File: config.mk
export PLATFORM = asap7
export DESIGN_NAME = ladybird_axi_arbiter
export DESIGN_NICKNAME = d
export VERILOG_FILES = /design/src/rtl/ladybird_axi_arbiter.sv
export SDC_FILE = /design/constraint.sdc
export NUM_CORES = 1
export LEC_CHECK = 0
export ABC_AREA = 1
export BUFFER_PORTS_ARGS = -buffer_cell BUFx2_ASAP7_75t_R
export CAP_MARGIN = 10
export CORE_AREA = 1 1 14.8 15
export CORNER = BC
export DETAILED_ROUTE_END_ITERATION = 8
export DIE_AREA = 0 0 15.8 16
export RECOVER_POWER = 25
export SLEW_MARGIN = 20
export SYNTH_ARGS = -nofsm -noshare
export SYNTH_HDL_FRONTEND = slang
export SYNTH_SLANG_ARGS = --single-unit
export TNS_END_PERCENT = 10
File: constraint.sdc
# times in ps, capacitances in fF
create_clock -name clk -period 150 [get_ports clk]
set_input_delay 0 -clock clk [delete_from_list [all_inputs] [get_ports clk]]
set_output_delay 0 -clock clk [all_outputs]
set_load 1 [all_outputs]
File: src/rtl/ladybird_axi_arbiter.sv
// ladybird_axi_arbiter: two-master to one-slave AXI4-Lite arbiter with independent read and write channels.
// Define LADYBIRD_AXI_ARBITER_ROUND_ROBIN_EN for round-robin tie breaking; otherwise master 0 always wins ties.
module ladybird_axi_arbiter #(
  parameter int AXI_ADDR_W = 32,
  parameter int AXI_DATA_W = 32
) (
  input  logic                    clk,
  input  logic                    rst,
  input  logic                    m0_arvalid,
  input  logic [AXI_ADDR_W-1:0]   m0_araddr,
  input  logic [2:0]              m0_arprot,
  output logic                    m0_arready,
  output logic                    m0_rvalid,
  output logic [AXI_DATA_W-1:0]   m0_rdata,
  output logic [1:0]              m0_rresp,
  input  logic                    m0_rready,
  input  logic                    m0_awvalid,
  input  logic [AXI_ADDR_W-1:0]   m0_awaddr,
  input  logic [2:0]              m0_awprot,
  output logic                    m0_awready,
  input  logic                    m0_wvalid,
  input  logic [AXI_DATA_W-1:0]   m0_wdata,
  input  logic [AXI_DATA_W/8-1:0] m0_wstrb,
  output logic                    m0_wready,
  output logic                    m0_bvalid,
  output logic [1:0]              m0_bresp,
  input  logic                    m0_bready,
  input  logic                    m1_arvalid,
  input  logic [AXI_ADDR_W-1:0]   m1_araddr,
  input  logic [2:0]              m1_arprot,
  output logic                    m1_arready,
  output logic                    m1_rvalid,
  output logic [AXI_DATA_W-1:0]   m1_rdata,
  output logic [1:0]              m1_rresp,
  input  logic                    m1_rready,
  input  logic                    m1_awvalid,
  input  logic [AXI_ADDR_W-1:0]   m1_awaddr,
  input  logic [2:0]              m1_awprot,
  output logic                    m1_awready,
  input  logic                    m1_wvalid,
  input  logic [AXI_DATA_W-1:0]   m1_wdata,
  input  logic [AXI_DATA_W/8-1:0] m1_wstrb,
  output logic                    m1_wready,
  output logic                    m1_bvalid,
  output logic [1:0]              m1_bresp,
  input  logic                    m1_bready,
  output logic                    s_arvalid,
  output logic [AXI_ADDR_W-1:0]   s_araddr,
  output logic [2:0]              s_arprot,
  input  logic                    s_arready,
  input  logic                    s_rvalid,
  input  logic [AXI_DATA_W-1:0]   s_rdata,
  input  logic [1:0]              s_rresp,
  output logic                    s_rready,
  output logic                    s_awvalid,
  output logic [AXI_ADDR_W-1:0]   s_awaddr,
  output logic [2:0]              s_awprot,
  input  logic                    s_awready,
  output logic                    s_wvalid,
  output logic [AXI_DATA_W-1:0]   s_wdata,
  output logic [AXI_DATA_W/8-1:0] s_wstrb,
  input  logic                    s_wready,
  input  logic                    s_bvalid,
  input  logic [1:0]              s_bresp,
  output logic                    s_bready,
  output logic [1:0]              rd_grant,
  output logic [1:0]              wr_grant
);
  typedef enum logic [1:0] {R_IDLE, R_ADDR, R_DATA} rd_state_t;
  typedef enum logic [1:0] {W_IDLE, W_ADDR, W_RESP} wr_state_t;
  rd_state_t  r_rd_state;
  wr_state_t  r_wr_state;
  logic [1:0] r_rd_grant;
  logic [1:0] r_wr_grant;
  logic       r_aw_done;
  logic       r_w_done;
  logic       w_rd_win;
  logic       w_wr_win;
  logic       w_rd_sel;
  logic       w_wr_sel;
  logic       w_rd_addr;
  logic       w_rd_data;
  logic       w_wr_addr;
  logic       w_wr_resp;
  logic       w_aw_fire;
  logic       w_w_fire;
  // w_*_win is the index of the master that would be granted this cycle
`ifdef LADYBIRD_AXI_ARBITER_ROUND_ROBIN_EN
  logic r_rd_last;
  logic r_wr_last;
  assign w_rd_win = (m0_arvalid && m1_arvalid) ? ~r_rd_last : m1_arvalid;
  assign w_wr_win = (m0_awvalid && m1_awvalid) ? ~r_wr_last : m1_awvalid;
`else
  assign w_rd_win = ~m0_arvalid;
  assign w_wr_win = ~m0_awvalid;
`endif
  assign rd_grant  = r_rd_grant;
  assign wr_grant  = r_wr_grant;
  assign w_rd_sel  = r_rd_grant[1];
  assign w_wr_sel  = r_wr_grant[1];
  assign w_rd_addr = r_rd_state == R_ADDR;
  assign w_rd_data = r_rd_state == R_DATA;
  assign w_wr_addr = r_wr_state == W_ADDR;
  assign w_wr_resp = r_wr_state == W_RESP;
  always_ff @(posedge clk) begin
    if (rst) begin
      r_rd_state <= R_IDLE;
      r_rd_grant <= 2'b00;
`ifdef LADYBIRD_AXI_ARBITER_ROUND_ROBIN_EN
      r_rd_last  <= 1'b1;
`endif
    end else begin
      case (r_rd_state)
        R_IDLE: if (m0_arvalid || m1_arvalid) begin
          r_rd_grant <= w_rd_win ? 2'b10 : 2'b01;
          r_rd_state <= R_ADDR;
`ifdef LADYBIRD_AXI_ARBITER_ROUND_ROBIN_EN
          r_rd_last  <= w_rd_win;
`endif
        end
        R_ADDR: if (s_arvalid && s_arready) r_rd_state <= R_DATA;
        R_DATA: if (s_rvalid && s_rready) begin
          r_rd_grant <= 2'b00;
          r_rd_state <= R_IDLE;
        end
        default: r_rd_state <= R_IDLE;
      endcase
    end
  end
  assign s_arvalid  = w_rd_addr && (w_rd_sel ? m1_arvalid : m0_arvalid);
  assign s_araddr   = w_rd_sel ? m1_araddr : m0_araddr;
  assign s_arprot   = w_rd_sel ? m1_arprot : m0_arprot;
  assign m0_arready = w_rd_addr && r_rd_grant[0] && s_arready;
  assign m1_arready = w_rd_addr && r_rd_grant[1] && s_arready;
  assign m0_rvalid  = w_rd_data && r_rd_grant[0] && s_rvalid;
  assign m1_rvalid  = w_rd_data && r_rd_grant[1] && s_rvalid;
  assign m0_rdata   = s_rdata;
  assign m1_rdata   = s_rdata;
  assign m0_rresp   = s_rresp;
  assign m1_rresp   = s_rresp;
  assign s_rready   = w_rd_data && (w_rd_sel ? m1_rready : m0_rready);
  assign w_aw_fire  = s_awvalid && s_awready;
  assign w_w_fire   = s_wvalid && s_wready;
  // AW and W complete independently; the done flags keep each from being reissued
  always_ff @(posedge clk) begin
    if (rst) begin
      r_wr_state <= W_IDLE;
      r_wr_grant <= 2'b00;
      r_aw_done  <= 1'b0;
      r_w_done   <= 1'b0;
`ifdef LADYBIRD_AXI_ARBITER_ROUND_ROBIN_EN
      r_wr_last  <= 1'b1;
`endif
    end else begin
      case (r_wr_state)
        W_IDLE: if (m0_awvalid || m1_awvalid) begin
          r_wr_grant <= w_wr_win ? 2'b10 : 2'b01;
          r_wr_state <= W_ADDR;
`ifdef LADYBIRD_AXI_ARBITER_ROUND_ROBIN_EN
          r_wr_last  <= w_wr_win;
`endif
        end
        W_ADDR: if ((r_aw_done || w_aw_fire) && (r_w_done || w_w_fire)) begin
          r_aw_done  <= 1'b0;
          r_w_done   <= 1'b0;
          r_wr_state <= W_RESP;
        end else begin
          r_aw_done  <= r_aw_done || w_aw_fire;
          r_w_done   <= r_w_done || w_w_fire;
        end
        W_RESP: if (s_bvalid && s_bready) begin
          r_wr_grant <= 2'b00;
          r_wr_state <= W_IDLE;
        end
        default: r_wr_state <= W_IDLE;
      endcase
    end
  end
  assign s_awvalid  = w_wr_addr && !r_aw_done && (w_wr_sel ? m1_awvalid : m0_awvalid);
  assign s_awaddr   = w_wr_sel ? m1_awaddr : m0_awaddr;
  assign s_awprot   = w_wr_sel ? m1_awprot : m0_awprot;
  assign s_wvalid   = w_wr_addr && !r_w_done && (w_wr_sel ? m1_wvalid : m0_wvalid);
  assign s_wdata    = w_wr_sel ? m1_wdata : m0_wdata;
  assign s_wstrb    = w_wr_sel ? m1_wstrb : m0_wstrb;
  assign m0_awready = w_wr_addr && !r_aw_done && r_wr_grant[0] && s_awready;
  assign m1_awready = w_wr_addr && !r_aw_done && r_wr_grant[1] && s_awready;
  assign m0_wready  = w_wr_addr && !r_w_done && r_wr_grant[0] && s_wready;
  assign m1_wready  = w_wr_addr && !r_w_done && r_wr_grant[1] && s_wready;
  assign m0_bvalid  = w_wr_resp && r_wr_grant[0] && s_bvalid;
  assign m1_bvalid  = w_wr_resp && r_wr_grant[1] && s_bvalid;
  assign m0_bresp   = s_bresp;
  assign m1_bresp   = s_bresp;
  assign s_bready   = w_wr_resp && (w_wr_sel ? m1_bready : m0_bready);
endmodule

==> results of run 1 <==
==> cell type report <==
type                            count  area (sq um)
Tap cell                          102          2.97
Timing Repair Buffer              396          30.9
Multi-Input combinational cell    287          26.9
Clock buffer                        4         0.423
Fill cell                         988           124
Sequential cell                    10          2.97
Inverter                           22          1.11
==> critical path, cell delays in order, from the launching register on <==
cell and delay [ps]:
DFFHQNx2 46, BUFx6f 21, BUFx12f 15, BUFx12f 13, AND2x2 15, AO21x1 16, BUFx3 13
==> path summary, 6_finish.rpt <==
check | start | to | slack (ps) | cells after the start
max | wr_grant[1] | s_awaddr[24] | -25 | 6
min | s_rdata[20] | m1_rdata[20] | 0.03 | 0
max reg2reg | wr_grant[1] | r_wr_state[1] | -23 | 9
min reg2reg | rd_grant[0] | rd_grant[0] | 51 | 3
==> routing by layer <==
metal	up-vias	part of all wire (%)
M3	456	37
M1	1880	-
M5	38	11
M4	214	21
M6	0	1.0
M2	2266	30
M7	-	0
==> flip-flops by register name, indices dropped and copies added, names as in the netlist <==
signal	count
r_rd_state	2
rd_grant	2
r_aw_done	1
r_w_done	1
r_wr_state	2
wr_grant	2
==> kinds of logic after synthesis <==
group                  count (synthesis)  synth area share, %
AOI/OAI and AO/OA                    126                 31.0
and+or+nand+nor                      161                 39.5
DFF                                   10                 7.74
buffers and inverters                119                 21.8
==> Yosys cell counts <==
cell type / number
AND2x4: 1
OR2x2: 2
BUFx2: 96
AO21x1: 106
AND3x1: 11
NOR3x1: 1
INVx3: 2
OAI21x1: 7
DFFHQNx1: 10
NOR2x1: 6
NOR2x2: 5
OA21x2: 2
AOI21x1: 10
NAND3x1: 1
NAND2x2: 4
AO211x2: 1
AND2x2: 112
OR4x1: 3
NAND2x1: 15
BUFx6f: 1
INVx1: 18
INVx2: 2
==> power breakdown <==
group          switching (mW)  internal [mW]
logic                   0.456          0.643
clock network          0.0390         0.0636
registers              0.0230          0.134
total                   0.518          0.841
==> repair_timing <==
item                                    in CTS  in global routing
hold endpoints to repair                     8                  0
resized for setup                           47                  6
gates cloned                                 4                  0
endpoints found under the setup margin     126                130
hold buffers                                11                  0
pin swaps                                   10                  7
setup buffers                                2                  1
==> results.ini, run 1 <==
[outcome]
status = finished, violations left
violations = negative setup slack

[route]
first_pass_iters = 4
vias = 4854
m4_length_um = 393
drt-m2-wl_um = 556
via_per_inst = 5.91
routedWlPerCell_um = 2.27
drt-total-wl_mm = 1.86
ant_nets = 0
drc = 0
drt_iter0_markers = 59
wl_m3_um = 693

[logic_synthesis]
syn_inst = 416
synth_fp_nets = 681
netlist.area_leader.share_pct = 26.0
synth_area_sq_um = 37.7
yosysSeqAreaShare_pct = 7.74
yosys-top-cells-area = AND2x2 26%, AO21x1 25%, BUFx2 19%
yosysWarnings = 1
syn_area_per_cell_sq_um = 0.0905
synth_cell_types = 22
ys_seq_elements = 10
synth_area_leader_cell = AND2x2

[power_and_ir_drop]
power.total_mw = 1.36
ir_worst_vdd_uv = 6340
p_per_area_nw_per_um2 = 20800
leakagePower_nw = 46.6

[die]
die_w_um = 15.8
core-area_sq_um = 190
rows = 51
die_height_um = 16
start_util_pct = 19.9
io_pins = 462
die_area_sq_um = 253

[placement]
dp.final_hpwl_mm = 1.62
place_congestion = 0.612
placed_cells = 799
pre_cts_ws_ps = -7.31
portBuffers = 353
placed_area_sq_um = 61.7

[final_layout]
final_area_sq_um = 65.3
finalNonFillerCells = 821
mostFrequentLayoutCells = 346 x BUFx2, 106 x AND2x2, 106 x AO21x1
final_nets = 985
utilization_pct = 34.4
final_common_cell = BUFx2
num_antenna_cells = 0
area_growth_pct = 73.4
layout-drive-gt1-share_pct = 74.7

[cts]
clock_latency_ps = 36
clock_path_buffers = 2
numCtsBuffers = 3
cts_max_level = 1
cts_tree = done
cts-root-buf = BUFx4
path_clk_slew_ps = 12
cts.sinks = 10

[worst_setup_path]
crit_path_end_kind = output pin
cp.required_ps = 150
cp.arrival_ps = 175
startpoint_type = flop
worstSetupPathType = reg2out
critPathMaxFanout = 8

[timing]
hold_ws_ps = 0.0305
finClkSkew_ps = 0.277
drv_slew = 0
setup-tns-final_ps = -2400
rsz0062_at_grt = true
timing.fmax_ghz = 5.70
relSlewSlack_pct = 88.2
setup_ws_ps = -25.4
setup_viol = 125
hold_viol = 0
period_needed_ps = 175
tightest_slew_ps = 37.6
period_share_pct = 117

[global_route]
grt_pass1_wl_mm = 2.63
grt.overflow.total = 0
use_m4_pct = 7.34
gr-usage-m3_pct = 14.0
grt_pass1_vias = 4686
grt.busiest_layer = M2
grt_max_degree = 40
grt_usage_pct = 8.28
grtUsagem2_pct = 14.7

[job]
maxCapViolCount = 0

[worst_hold_path]
hold_class = in2out

No activity file was read; power rests on OpenSTA's default activity.
==> inputs of run 2 (changes only) <==
--- a/config.mk
+++ b/config.mk
@@ -12,6 +12,7 @@
 export CORNER = BC
 export DETAILED_ROUTE_END_ITERATION = 8
 export DIE_AREA = 0 0 15.8 16
+export GPL_TIMING_DRIVEN = 0
 export RECOVER_POWER = 25
 export SLEW_MARGIN = 20
 export SYNTH_ARGS = -nofsm -noshare
==> run 2 against run 1 <==
Against the previous run:
- the run still ends with negative setup slack unresolved
- flip-flop and latch count unchanged
- global-route usage increased by 1.1 points
- register-to-register slack gained 3 ps
- sequential power grew 3%
- setup slack got worse by 3.5 ps
- highest routed layer is now M5
==> results.ini, run 2 (synthesis results as in run 1) <==
[outcome]
status = finished, violations left
violations = negative setup slack

[route]
drt-m2-wl_um = 616  ; +11%
first_pass_iters = 4  ; unchanged
via_per_inst = 5.70  ; -3.7%
routedWlPerCell_um = 2.18  ; -3.9%
wl_m3_um = 827  ; +19%
ant_nets = 0  ; unchanged
m4_length_um = 440  ; +12%
drt-total-wl_mm = 2.11  ; +13%
drt_iter0_markers = 37  ; -37%
routed.top_layer = M5
vias = 5496  ; +13%
drc = 0  ; unchanged

[timing]
tightest_slew_ps = 38.2  ; +0.562 ps
drv_slew = 0  ; unchanged
timing.fmax_ghz = 5.59  ; -2.0%
setup-tns-final_ps = -2521  ; -121 ps
finClkSkew_ps = 0.430  ; +0.152 ps
period_share_pct = 119  ; +2.3 points
rsz0062_at_grt = true
relSlewSlack_pct = 88.1  ; -0.18 points
setup_viol = 124  ; -0.80%
hold_viol = 0  ; unchanged
period_needed_ps = 179  ; +3.50 ps
setup_ws_ps = -28.9  ; -3.50 ps

[final_layout]
final_nets = 1129  ; +15%
area_growth_pct = 102
mostFrequentLayoutCells = 473 x BUFx2, 106 x AND2x2, 106 x AO21x1
num_antenna_cells = 0  ; unchanged
layout-drive-gt1-share_pct = 78.9  ; +4.2 points
final_common_cell = BUFx2

[worst_setup_path]
worst-path-buf-inv = 3  ; -1
cp.arrival_ps = 179  ; +3 ps
cp.required_ps = 150  ; about the same
cp_slowest_cell = DFFHQNx2
crit_path_end_kind = output pin
path_delay_family = buffers and inverters
cp_cell_sequence = BUFx6f -> BUFx6f -> AND2x4 -> AO21x1 -> BUFx3
startpoint_type = flop
cp_common_cell = BUFx6f
worstSetupPathType = reg2out
critPathMaxFanout = 6  ; -2
cpPeakStageDelay_ps = 54  ; +8 ps

[placement]
dp.final_hpwl_mm = 1.89  ; +17%
portBuffers = 424  ; +20%
place_congestion = 0.627  ; +2.4%
pre_cts_ws_ps = -11.6  ; -4.29 ps

[die]
die_area_sq_um = 253  ; unchanged
start_util_pct = 19.9  ; unchanged
rows = 51  ; unchanged
core-area_sq_um = 190  ; unchanged
io_pins = 462  ; unchanged
die_w_um = 15.8  ; unchanged
die_height_um = 16  ; unchanged

[global_route]
grt_max_degree = 11  ; -73%
grt_pass1_vias = 5386  ; +15%
grt_pass1_wl_mm = 3.00  ; +14%
grt_usage_pct = 9.41  ; +1.1 points
grt.overflow.total = 0  ; unchanged

[power_and_ir_drop]
ir_worst_vdd_uv = 5740  ; -9.5%
power.total_mw = 1.43  ; +5.1%
leakagePower_nw = 53.7  ; +15%
p_per_area_nw_per_um2 = 18800  ; -9.8%

[cts]
cts_tree = done
clock_path_buffers = 2  ; unchanged
cts.sinks = 10  ; unchanged
path_clk_slew_ps = 12  ; about the same
clock_latency_ps = 36  ; about the same
numCtsBuffers = 3  ; unchanged
cts-root-buf = BUFx4
cts_max_level = 1  ; unchanged

[worst_hold_path]
hold_class = in2reg

[job]
maxCapViolCount = 0  ; unchanged

==> run 2: cell count changes in the layout (fill, tap and decap cells not counted), sizes merged <==
cell / previous run / this run
BUF: 400 / 544
==> run 2: where the power goes <==
group	internal [mW]	leakage [nW]	total, mW	switching [mW]
Sequential	0.134	1.74	0.162	0.0287
Clock	0.0636	0.315	0.101	0.0377
Combinational	0.691	51.7	1.17	0.474
==> run 2: through the flow <==
stage	util, %	instances	hold slack (ps)	cell area, sq um
6_report	40.2	965	0.243	76.2
5_1_grt	40.2	965	2.49	76.2
4_1_cts	40.0	965	0.364	75.9
3_5_place_dp	37.8	942	22.0	71.6
3_3_place_gp	37.8	942	21.9	71.6
2_1_floorplan	-	416	4.84	37.7
==> run 2: area by class of cell <==
class | count | area [sq um]
buffer | 97 | 8.62
clock buffer | 4 | 0.423
fill | 1075 | 113
inverter | 22 | 1.09
multi-input combinational | 287 | 26.9
sequential | 10 | 2.96
tap | 102 | 2.97
timing repair buffer | 443 | 33.2
==> run 2: layer usage <==
metal	vias up	track usage, %
M2	2515	16.7
M4	211	7.59
M3	602	17.2
M6	0	0
M1	2168	-
M7	-	0
M5	0	5.23
==> run 2: timing repair <==
item	4_1_cts	5_1_grt
endpoints found under the setup margin	128	131
endpoints found under the hold margin	8	0
hold buffers	12	0
pin swaps	4	5
gates resized for setup	100	7
setup buffers	4	0
gates cloned	3	0
==> run 2: final timing paths <==
kind                                  start            end  slack (ps)  depth (start not counted)
worst min register to register  rd_grant[0]    rd_grant[0]          50                          3
worst min-delay path              m1_rready  r_rd_state[1]         0.2                          5
worst max register to register  wr_grant[1]  r_wr_state[1]         -20                          8
worst max-delay path            wr_grant[1]     s_wdata[4]         -29                          5
==> run 2: worst min-delay path: stages <==
cell     delay (ps)
BUFx2            10
OR2x2            13
NAND2x1           6
OAI21x1          11
AOI21x1           7
==> inputs of run 3 (changes only) <==
==> constraint.sdc (replaced) <==
# times in ps, capacitances in fF
create_clock -name clk -period 150 [get_ports clk]
set_input_delay 7.5 -clock clk [delete_from_list [all_inputs] [get_ports clk]]
set_output_delay 7.5 -clock clk [all_outputs]
set_load 1 [all_outputs]
==> run 3 against run 2 <==
Against the previous run:
- the flow still finishes with violations (negative setup slack)
- flip-flop and latch count stayed put
- clock power hardly changed
- power is 0.13% lower
- critical endpoint unchanged
- largest cell class unchanged
- highest routed layer unchanged
==> results.ini, run 3 (synthesis results as in run 1) <==
[worst_setup_path]
crit_path_end_kind = output pin
r2r-end = r_wr_state[1]
worstSetupPathType = reg2out
r2r_setup_slack_ps = -20  ; about the same
reg2reg_from = wr_grant[1]
cpPeakStageDelay_ps = 54  ; about the same
cp.required_ps = 143  ; -8 ps
critPathMaxFanout = 6  ; unchanged
cp_common_cell = BUFx6f
cp_slowest_cell = DFFHQNx2
path_delay_family = flip-flops
startpoint_type = flop
cp.arrival_ps = 179  ; about the same
cp_cell_sequence = BUFx6f -> BUFx6f -> AND2x4 -> AO21x1 -> BUFx3
reg2reg_depth = 8  ; unchanged
worst-path-buf-inv = 3  ; unchanged
crit_start = wr_grant[1]

[die]
rows = 51  ; unchanged
die_height_um = 16  ; unchanged
die_w_um = 15.8  ; unchanged
die_area_sq_um = 253  ; unchanged
core-area_sq_um = 190  ; unchanged
start_util_pct = 19.9  ; unchanged
io_pins = 462  ; unchanged

[worst_hold_path]
min_from = rst
min_to = r_rd_state[1]
min_delay_path_depth = 3  ; -2
hold_class = in2reg

[timing]
rsz0062_at_grt = true
setup-tns-final_ps = -3480  ; -959 ps
setup_ws_ps = -36.6  ; -7.68 ps
timing.fmax_ghz = 5.36  ; -4.1%
hold_ws_ps = 2.16  ; +1.91 ps
hold_viol = 0  ; unchanged
period_needed_ps = 187  ; +7.68 ps
finClkSkew_ps = 0.449  ; +0.0196 ps
tightest_slew_ps = 44.0  ; +5.83 ps
period_share_pct = 124  ; +5.1 points
setup_viol = 127  ; +2.4%
drv_slew = 0  ; unchanged
relSlewSlack_pct = 86.2  ; -1.8 points

[job]
maxCapViolCount = 0  ; unchanged

[route]
m4_length_um = 439  ; -0.23%
wl_m3_um = 826  ; -0.12%
drt-total-wl_mm = 2.10  ; -0.38%
vias = 5492  ; -0.073%
drt_iter0_markers = 27  ; -27%
ant_nets = 0  ; unchanged
drt-m2-wl_um = 613  ; -0.49%
routedWlPerCell_um = 2.19  ; +0.24%
first_pass_iters = 4  ; unchanged
via_per_inst = 5.73  ; +0.55%
drc = 0  ; unchanged

[global_route]
grt_pass1_wl_mm = 2.98  ; -0.63%
grt_max_degree = 11  ; unchanged
grt_pass1_vias = 5353  ; -0.61%
grt_usage_pct = 9.36  ; -0.052 points
grt.overflow.total = 0  ; unchanged

[power_and_ir_drop]
switching_share_pct = 37.9  ; +0.10 points
pwr-share-clk_pct = 7.2  ; about the same
combPwrFrac_pct = 81.4  ; about the same
power_switching_mw = 0.541  ; +0.15%
p_per_area_nw_per_um2 = 18800  ; +0.24%
leakagePower_nw = 53.6  ; -0.21%
pwr-share-seq_pct = 11.4  ; about the same
internal-power_mw = 0.886  ; -0.29%
ir_worst_vdd_uv = 5750  ; +0.14%

[cts]
path_clk_slew_ps = 12  ; about the same
numCtsBuffers = 3  ; unchanged
cts_tree = done
clock_path_buffers = 2  ; unchanged
cts.sinks = 10  ; unchanged
clock_latency_ps = 36  ; about the same
cts-root-buf = BUFx4
cts_max_level = 1  ; unchanged

[placement]
placed_cells = 942  ; unchanged
dp.final_hpwl_mm = 1.89  ; unchanged
place_congestion = 0.627  ; unchanged
pre_cts_ws_ps = -19.1  ; -7.50 ps
portBuffers = 424  ; unchanged

[final_layout]
fill_cells = 1074  ; -0.093%
layout-drive-gt1-share_pct = 79.0  ; +0.086 points
mostFrequentLayoutCells = 464 x BUFx2, 106 x AND2x2, 106 x AO21x1
utilization_pct = 40.0  ; -0.15 points
finalNonFillerCells = 959  ; -0.62%
area_growth_pct = 101
final_common_cell = BUFx2
num_antenna_cells = 0  ; unchanged
final_nets = 1123  ; -0.53%

[outcome]
violations = negative setup slack
status = finished, violations left

==> run 3: per-stage QoR <==
| step | total power [mW] | cell area [sq um] |
|---|---|---|
| 3_3_place_gp | 1.23 | 71.6 |
| 5_1_grt | 1.48 | 75.9 |
| 4_1_cts | 1.43 | 75.5 |
| 3_5_place_dp | 1.23 | 71.6 |
| 2_1_floorplan | 0.800 | 37.7 |
| 6_report | 1.43 | 75.9 |
==> run 3: power by group through the flow <==
stage / sequential, mW / combinational (mW) / clock [mW]
3_3_place_gp: 0.165 / 1.06 / 0
5_1_grt: 0.165 / 1.21 / 0.106
3_5_place_dp: 0.165 / 1.06 / 0
6_report: 0.163 / 1.16 / 0.102
2_1_floorplan: 0.163 / 0.637 / 0
4_1_cts: 0.163 / 1.17 / 0.103
==> run 3: worst max-delay path by stage <==
stage          slack (ps)  cells after the start       endpoint
3_3_place_gp          -20                      5     s_wdata[5]
3_5_place_dp          -19                      5     s_wdata[5]
2_1_floorplan          -4                      8  r_wr_state[1]
4_1_cts               -37                      5    s_awaddr[1]
6_report              -37                      5     s_wdata[4]
5_1_grt               -43                      5     s_wdata[5]
==> run 3: what timing repair did <==
action | 4_1_cts | 5_1_grt
cloned | 3 | 0
hold buffers | 6 | 0
endpoints found under the setup margin | 129 | 131
gates resized for setup | 101 | 11
pin swaps | 4 | 7
hold endpoints to repair | 8 | 0
setup buffers | 4 | 0
==> run 3: layer usage <==
layer	vias up	global-route usage [%]	part of all wire (%)
M1	2156	-	-
M3	603	17.1	39
M7	-	0	0
M5	0	5.21	10
M4	211	7.57	21
M2	2522	16.6	29
M6	0	0	0
==> run 3: area by class of cell <==
cell class                 instances  area, sq um  share of cell area, %
buffer                            97         8.63                   11.4
clock buffer                       4        0.423                  0.557
inverter                          22         1.09                   1.44
sequential                        10         2.96                   3.90
multi-input combinational        287         27.0                   35.6
timing repair buffer             437         32.8                   43.2
tap                              102         2.97                   3.92
==> run 3: tightest hold or removal path, delay by kind of cell <==
kind            cells  cell delay (ps)
buf+inv             2               32
compound gates      1                9
